File: src/rtl/branch_pc_unit.sv
// Next-PC / branch-resolution stage.
// Owns the architectural PC and picks PC+4, the branch target or the JAL target.
// After any taken redirect the wrong-path slot is flushed for FLUSH_CYCLES cycles.
// A saturating counter of taken redirects is kept for the perf readout.
module branch_pc_unit #(
  parameter int unsigned       DBITS        = 32,
  parameter logic [DBITS-1:0]  START_PC     = DBITS'(32'h40),
  parameter int unsigned       FLUSH_CYCLES = 1,
  parameter int unsigned       CNT_BITS     = 16
) (
  input  logic                clk,
  input  logic                reset_n,
  input  logic                stall,
  input  logic                inst_valid,
  input  logic                is_branch,
  input  logic                is_jal,
  input  logic                cond_in,
  input  logic [DBITS-1:0]    br_offset,
  input  logic [DBITS-1:0]    jal_base,
  input  logic [DBITS-1:0]    jal_offset,
  output logic [DBITS-1:0]    pc_out,
  output logic                fetch_req,
  output logic [DBITS-1:0]    link_out,
  output logic                flush,
  output logic                misalign,
  output logic [CNT_BITS-1:0] taken_cnt
);

  typedef enum logic [1:0] {
    S_BOOT,
    S_RUN,
    S_FLUSH
  } state_t;

  localparam logic [2:0] FLUSH_LOAD = 3'(FLUSH_CYCLES);

  state_t              r_state;
  logic [DBITS-1:0]    r_pc;
  logic [2:0]          r_fcnt;
  logic                r_fetch;
  logic                r_flush;
  logic                r_mis;
  logic [CNT_BITS-1:0] r_cnt;

  logic [DBITS-1:0]    w_link;
  logic [DBITS-1:0]    w_jal_raw;
  logic [DBITS-1:0]    w_br_tgt;
  logic [DBITS-1:0]    w_next_pc;
  logic                w_taken;
  logic                w_cnt_sat;

  // Next-PC candidates and selection; JAL wins over a simultaneous branch
  always_comb begin
    w_link    = r_pc + DBITS'(4);
    w_jal_raw = jal_base + (jal_offset << 2);
    w_br_tgt  = w_link + (br_offset << 2);
    w_taken   = is_jal | (is_branch & cond_in);
    w_cnt_sat = &r_cnt;
    if (is_jal) begin
      w_next_pc = {w_jal_raw[DBITS-1:2], 2'b00};
    end else if (is_branch && cond_in) begin
      w_next_pc = w_br_tgt;
    end else begin
      w_next_pc = w_link;
    end
  end

  // Boot/run/flush sequencing with PC, counter and registered outputs
  always_ff @(posedge clk) begin
    if (!reset_n) begin
      r_state <= S_BOOT;
      r_pc    <= START_PC;
      r_fcnt  <= '0;
      r_fetch <= 1'b0;
      r_flush <= 1'b0;
      r_mis   <= 1'b0;
      r_cnt   <= '0;
    end else if (!stall) begin
      unique case (r_state)
        S_BOOT: begin
          r_state <= S_RUN;
          r_fetch <= 1'b1;
        end
        S_RUN: begin
          r_mis <= 1'b0;
          if (inst_valid) begin
            r_pc <= w_next_pc;
            if (w_taken) begin
              r_state <= S_FLUSH;
              r_flush <= 1'b1;
              r_fcnt  <= FLUSH_LOAD;
              r_mis   <= is_jal & (|w_jal_raw[1:0]);
              if (!w_cnt_sat) begin
                r_cnt <= r_cnt + CNT_BITS'(1);
              end
            end
          end
        end
        S_FLUSH: begin
          r_mis <= 1'b0;
          if (r_fcnt <= 3'd1) begin
            r_state <= S_RUN;
            r_flush <= 1'b0;
          end else begin
            r_fcnt <= r_fcnt - 3'd1;
          end
        end
        default: begin
          r_state <= S_BOOT;
          r_fetch <= 1'b0;
          r_flush <= 1'b0;
        end
      endcase
    end
  end

  assign pc_out    = r_pc;
  assign fetch_req = r_fetch;
  assign link_out  = w_link;
  assign flush     = r_flush;
  assign misalign  = r_mis;
  assign taken_cnt = r_cnt;

endmodule

File: config.mk
export PLATFORM = asap7
export DESIGN_NAME = branch_pc_unit
export DESIGN_NICKNAME = d
export VERILOG_FILES = /design/src/rtl/branch_pc_unit.sv
export SDC_FILE = /design/constraint.sdc
export NUM_CORES = 1
export LEC_CHECK = 0
export BUFFER_PORTS_ARGS = -buffer_cell BUFx3_ASAP7_75t_R
export CAP_MARGIN = 20
export CORE_MARGIN = 1.2
export CORE_UTILIZATION = 58
export CORNER = BC
export CTS_CLUSTER_DIAMETER = 30
export DETAILED_ROUTE_END_ITERATION = 10
export GPL_TIMING_DRIVEN = 0
export HOLD_SLACK_MARGIN = 15.0
export PLACE_DENSITY = 0.84
export SYNTH_ARGS = -nofsm -noshare
export SYNTH_HDL_FRONTEND = slang
export SYNTH_SLANG_ARGS = --single-unit
File: constraint.sdc
# times in ps, capacitances in fF
create_clock -name clk -period 473 [get_ports clk]
set_input_delay 70.95 -clock clk [delete_from_list [all_inputs] [get_ports clk]]
set_output_delay 70.95 -clock clk [all_outputs]
set_load 1 [all_outputs]
==> results.toml, run 1 <==
[placed_design]
placed_cell_area_sq_um = 147
gp_congestion = 0.624
hpwl_um = 2790
dp.cells = 1399
dp_slack_ps = 69.0
port_buffers = 169

[sta]
finClkSkew_ps = 4.58
setup_viol = 0
tns_ps = 0
slew-limit-headroom_pct = 79.5
setup_ws_ps = 66.1
fin_hold_ws_ps = 49.0
fmax_mhz = 2460
min_period_ps = 407
drv_slew = 0
rsz0062_at_grt = "false"
hold_viol = 0
finalCritPeriodShare_pct = 86.0
worst_pin_slew_ps = 65.7

[synth]
yosys_warnings = 1
ys_ff_latch = 54
synth_ff_type = "DFFHQNx1"
syn_area_per_cell_sq_um = 0.115
synth.cell_area_sq_um = 129
synth_cells = 1119
synth_cell_types = 48
synth-async-reset-ratio_pct = 0
yosysSeqAreaShare_pct = 12.2

[cts]
htreeDepth = 2
path_clk_slew_ps = 27
cts_buffers = 5
clockBufferDepth = 2
postCtsSetupBuffers = 0
clock-sinks = 54
clockRootBuffer = "BUFx4"
cts_hold_repair.buffers = 0
cts_resized = 0
cts_tree = "built"
clk_latency_ps = 49

[status]
status = "finished clean"

[final_layout]
stdcell_area_sq_um = 148
final_cell_count_no_fill = 1407
drive_gt1_share_pct = 50.8
num-nets-final = 1404
final_util_pct = 68.3
final_cell_mix = "BUFx3, INVx1, AND2x2"
diodes = 0
fillers = 1207
layout_commonest_cell = "BUFx3"
syn_to_final_growth_pct = 14.7

[min_path]
hold_depth = 2
hold_path_class = "register to register"
min_from = "taken_cnt[13]"
holdPathEnd = "taken_cnt[13]"

[die]
die_area_sq_um = 300
row_count = 54
start_util_pct = 59.5
io_pins = 186
die-height_um = 17.3
core_sq_um = 217
die_w_um = 17.3

[critical_path]
cp.required_ps = 517
endpoint_kind = "register"
r2r-end = "pc_out[28]"
crit_fanout = 10
ff2ff_path_depth = 14
critPathKind = "register to register"
critPathArrivalTime_ps = 450
r2r-start = "pc_out[2]"
start_kind = "register"
r2r_slack_ps = 66

[drt]
antenna_violating_nets_post_route = 0
drt_iter0_drc = 254
wl_per_cell_um = 2.37
via_per_inst = 8.10
drc_errors = 0
routed-via-count = 11398
dr.pass1.iters = 4
routed_wirelength_um = 3340

[global_route]
grt_pass1_wl_um = 5160
globalRouteOverflowTotal = 0
grt_max_degree = 20
grtUsageTotal_pct = 13.1
grt_pass1_vias = 10266

[power_and_ir_drop]
power.total_uw = 650
power.leakage_nw = 109
peakVddDrop_v = 0.00155
power_density_nw_per_um2 = 4400

[job]
maxCapViolCount = 0
==> cells in the mapped netlist, drive strengths merged (5+ instances only) <==
master / count / area share (%)
XNOR2: 83 / 10
OR2: 27 / 1.9
NOR3: 12 / 1.6
OR3: 56 / 3.8
NAND3: 9 / 1.1
DFFHQN: 54 / 12
AND4: 15 / 1.2
AO32: 10 / 0.90
XOR2: 49 / 6.1
AND2: 93 / 6.3
NAND2: 57 / 3.9
AND3: 45 / 3.1
OA31: 7 / 1.2
AO21: 87 / 5.9
AO22: 6 / 0.61
AND5: 6 / 0.54
OR4: 24 / 1.9
AOI221: 5 / 0.79
MAJ: 48 / 4.9
INV: 114 / 3.9
OA21: 58 / 4.6
AO221: 19 / 2.1
AOI22: 7 / 0.79
OAI21: 30 / 2.7
AOI21: 21 / 1.9
BUF: 59 / 3.6
OR5: 15 / 1.4
AO31: 10 / 1.8
NOR2: 29 / 2.0
OA211: 35 / 3.2
AOI211: 12 / 1.6
==> worst max-delay path, stage by stage (launching register included) <==
cell and delay (ps):
DFFHQNx1 48, BUFx6f 20, OR5x1 29, BUFx3 23
NOR3x1 27, BUFx2 32, AND5x1 33, AOI221x1 29
OR4x1 38, OR4x1 32, OA31x2 19, AND3x1 15
XNOR2x2 21, AO21x1 14, OA21x2 15
==> worst max path at each step <==
stage | cells past startpoint | slack [ps] | startpoint | end
5_1_grt | 14 | 58 | pc_out[2] | pc_out[28]
3_5_place_dp | 14 | 69 | pc_out[2] | pc_out[28]
2_1_floorplan | 14 | 98 | pc_out[2] | pc_out[30]
3_3_place_gp | 14 | 69 | pc_out[2] | pc_out[28]
6_report | 14 | 66 | pc_out[2] | pc_out[28]
4_1_cts | 14 | 72 | pc_out[2] | pc_out[28]
==> layout make-up <==
type / instances / area [sq um] / share of cell area, %
multi-input cells: 891 / 103 / 70.0
flip-flops and latches: 54 / 15.7 / 10.7
repair buffers: 169 / 14.8 / 10.0
inverters: 114 / 4.99 / 3.37
plain buffers: 59 / 4.69 / 3.18
well taps: 108 / 3.15 / 2.13
clock buffers: 5 / 0.510 / 0.345
clock inverters: 3 / 0.350 / 0.237
tie cells: 4 / 0.175 / 0.118
==> registers in the layout, indices dropped and copies added, names as in the netlist <==
signal and cells:
r_fcnt 3, taken_cnt 16, flush 1, pc_out 30, misalign 1, r_state 2
fetch_req 1
==> logic make-up (layout without fill, tap and decap cells) <==
family,Yosys count,in the layout,share of synthesized area [%]
AOI/OAI and AO/OA,320,320,29.8
and+or+nand+nor,388,388,28.7
xor gates and xnor gates,132,132,16.4
buffers and inverters,173,350,7.51
adders and majority gates,51,51,5.36
other,1,4,0.0339
DFF,54,54,12.2
==> metal layers <==
metal,track usage (%),routed length (um),vias to the layer above
M1,-,-,4320
M5,2.61,103,0
M3,26.5,1600,936
M2,29.4,1120,6021
M6,0,0,0
M7,0,0,-
M4,4.95,517,121
==> power by group <==
group,switching [mW],internal [mW]
clock network,0.0709,0.0324
registers,0.00647,0.180
logic,0.166,0.194
total,0.244,0.406
Note: power is estimated with default switching activity, not from simulation.
==> inputs of run 2 (changes only) <==
--- a/config.mk
+++ b/config.mk
@@ -7,6 +7,7 @@
 export LEC_CHECK = 0
 export BUFFER_PORTS_ARGS = -buffer_cell BUFx3_ASAP7_75t_R
 export CAP_MARGIN = 20
+export CORE_ASPECT_RATIO = 0.5
 export CORE_MARGIN = 1.2
 export CORE_UTILIZATION = 58
 export CORNER = BC
==> run 2 against run 1 <==
Combinational power hardly changed. Sequential power hardly changed. First-iteration DRC count shrank 9.1%. Non-clock buffer count is the same. Total power up 3.2%. Largest cell class unchanged.
==> results.toml, run 2 (synthesis gave the netlist of run 1 again) <==
[status]
status = "finished clean"

[sta]
worst_pin_slew_ps = 61.6
finalCritPeriodShare_pct = 85.7
min_period_ps = 405
slew-limit-headroom_pct = 80.7
setup_viol = 0
hold_viol = 0
fmax_mhz = 2470
setup_ws_ps = 67.7
finClkSkew_ps = 4.20
tns_ps = 0
rsz0062_at_grt = "false"
drv_slew = 0

[cts]
cts_resized = 0
cts_hold_repair.buffers = 0
htreeDepth = 2
clock-sinks = 54
cts_buffers = 5
cts_tree = "built"
path_clk_slew_ps = 24
clk_latency_ps = 48
clockBufferDepth = 2
clockRootBuffer = "BUFx4"
postCtsSetupBuffers = 0

[drt]
wl_m3_um = 1620
wl_m4_um = 492
antenna_violating_nets_post_route = 0
via_per_inst = 8.39
drt_iter0_drc = 231
routed-via-count = 11539
drc_errors = 0
routed_wirelength_um = 3420
dr.pass1.iters = 4
m2Wirelength_um = 1200
wl_per_cell_um = 2.49

[min_path]
holdPathEnd = "taken_cnt[13]"
hold_path_class = "register to register"
min_from = "taken_cnt[12]"
hold_depth = 2

[global_route]
globalRouteOverflowTotal = 0
use_m3_pct = 27.1
use_m4_pct = 4.26
grt-busiest-layer = "M2"
grtUsageTotal_pct = 13.2
grt_pass1_wl_um = 5270
use_m2_pct = 30.3
grt_pass1_vias = 10633
grt_max_degree = 18

[critical_path]
slowest_delay_ps = 46
r2r_slack_ps = 68
crit_fanout = 10
critPathKind = "register to register"
critPathArrivalTime_ps = 447
cp.required_ps = 514
cp_cell_sequence = "BUFx6f, OR5x1, BUFx3, OR2x2, BUFx3, OR4x1, XNOR2x2, XOR2x2, AND4x1, AO211x2, OR5x1, AND4x2, OR4x1, AND3x2"
cp_top_family = "simple AND/OR/NAND/NOR gates"
r2r-end = "pc_out[30]"
start_kind = "register"
crit_buf_inv = 3
r2r-start = "pc_out[2]"
critical-path-slowest-cell = "DFFHQNx1"
ff2ff_path_depth = 14
endpoint_kind = "register"

[final_layout]
final_util_pct = 68.3
syn_to_final_growth_pct = 14.2
largest_reg_flops = 30
final_cell_mix = "BUFx3, INVx1, AND2x2"
diodes = 0
num-nets-final = 1404
layout_commonest_cell = "BUFx3"
drive_gt1_share_pct = 50.8

[die]
core_sq_um = 216
die-height_um = 12.9
die_w_um = 23.5
io_pins = 186
start_util_pct = 59.8
die_area_sq_um = 304
row_count = 38

[power_and_ir_drop]
power_density_nw_per_um2 = 4560
power.total_uw = 671
power.leakage_nw = 110
peakVddDrop_v = 0.00224

[placed_design]
gp_congestion = 0.592
hpwl_um = 2890
port_buffers = 169
dp_slack_ps = 70.7

[job]
maxCapViolCount = 0
## run 2: cell types whose count changed in the layout (fill, tap and decap cells not counted), sizes merged
cell / change
BUF: +2
INV: -2
## run 2: report_power, final
part	switching (mW)	total, mW	leakage (nW)	internal, mW
combinational	0.166	0.360	99.8	0.194
sequential	0.00648	0.186	8.83	0.179
clock	0.0638	0.125	1.02	0.0609
## run 2: cell type report
class / count / area [sq um]
Buffer: 59 / 4.69
Clock buffer: 7 / 1.06
Clock inverter: 1 / 0.117
Fill cell: 1187 / 68.3
Inverter: 114 / 4.99
Multi-Input combinational cell: 891 / 103
Sequential cell: 54 / 15.7
Tap cell: 76 / 2.22
Tie cell: 4 / 0.175
Timing Repair Buffer: 169 / 14.8
## run 2: through the flow
stage                     area (sq um)  hold slack (ps)  instances
after global routing               147             50.6       1375
after global placement             146             47.9       1367
after CTS                          147             48.5       1375
after floorplan                    129             46.4       1122
after detailed placement           146             48.6       1367
final                              147             47.1       1375
## run 2: how the worst max path moves through the flow
stage / depth (start not counted) / startpoint / slack [ps] / end
floorplan: 14 / pc_out[2] / 98 / pc_out[30]
global placement: 11 / pc_out[15] / 73 / pc_out[30]
detailed placement: 14 / pc_out[2] / 71 / pc_out[30]
CTS: 14 / pc_out[2] / 72 / pc_out[30]
global route: 14 / pc_out[2] / 61 / pc_out[30]
finish: 14 / pc_out[2] / 68 / pc_out[30]
## run 2: routing by layer
layer  up-vias  part of all wire [%]
M5           2                   3.1
M4         150                    14
M2        6113                    35
M6           0                 0.088
M7           -                     0
M3         952                    47
M1        4322                     -
## run 2: worst reg2reg max path, stage by stage (launching register included)
cell      delay, ps
DFFHQNx1         46
BUFx6f           21
OR5x1            30
BUFx3            23
OR2x2            21
BUFx3            18
OR4x1            39
XNOR2x2          33
XOR2x2           35
AND4x1           25
AO211x2          27
OR5x1            18
AND4x2           29
OR4x1            15
AND3x2           19
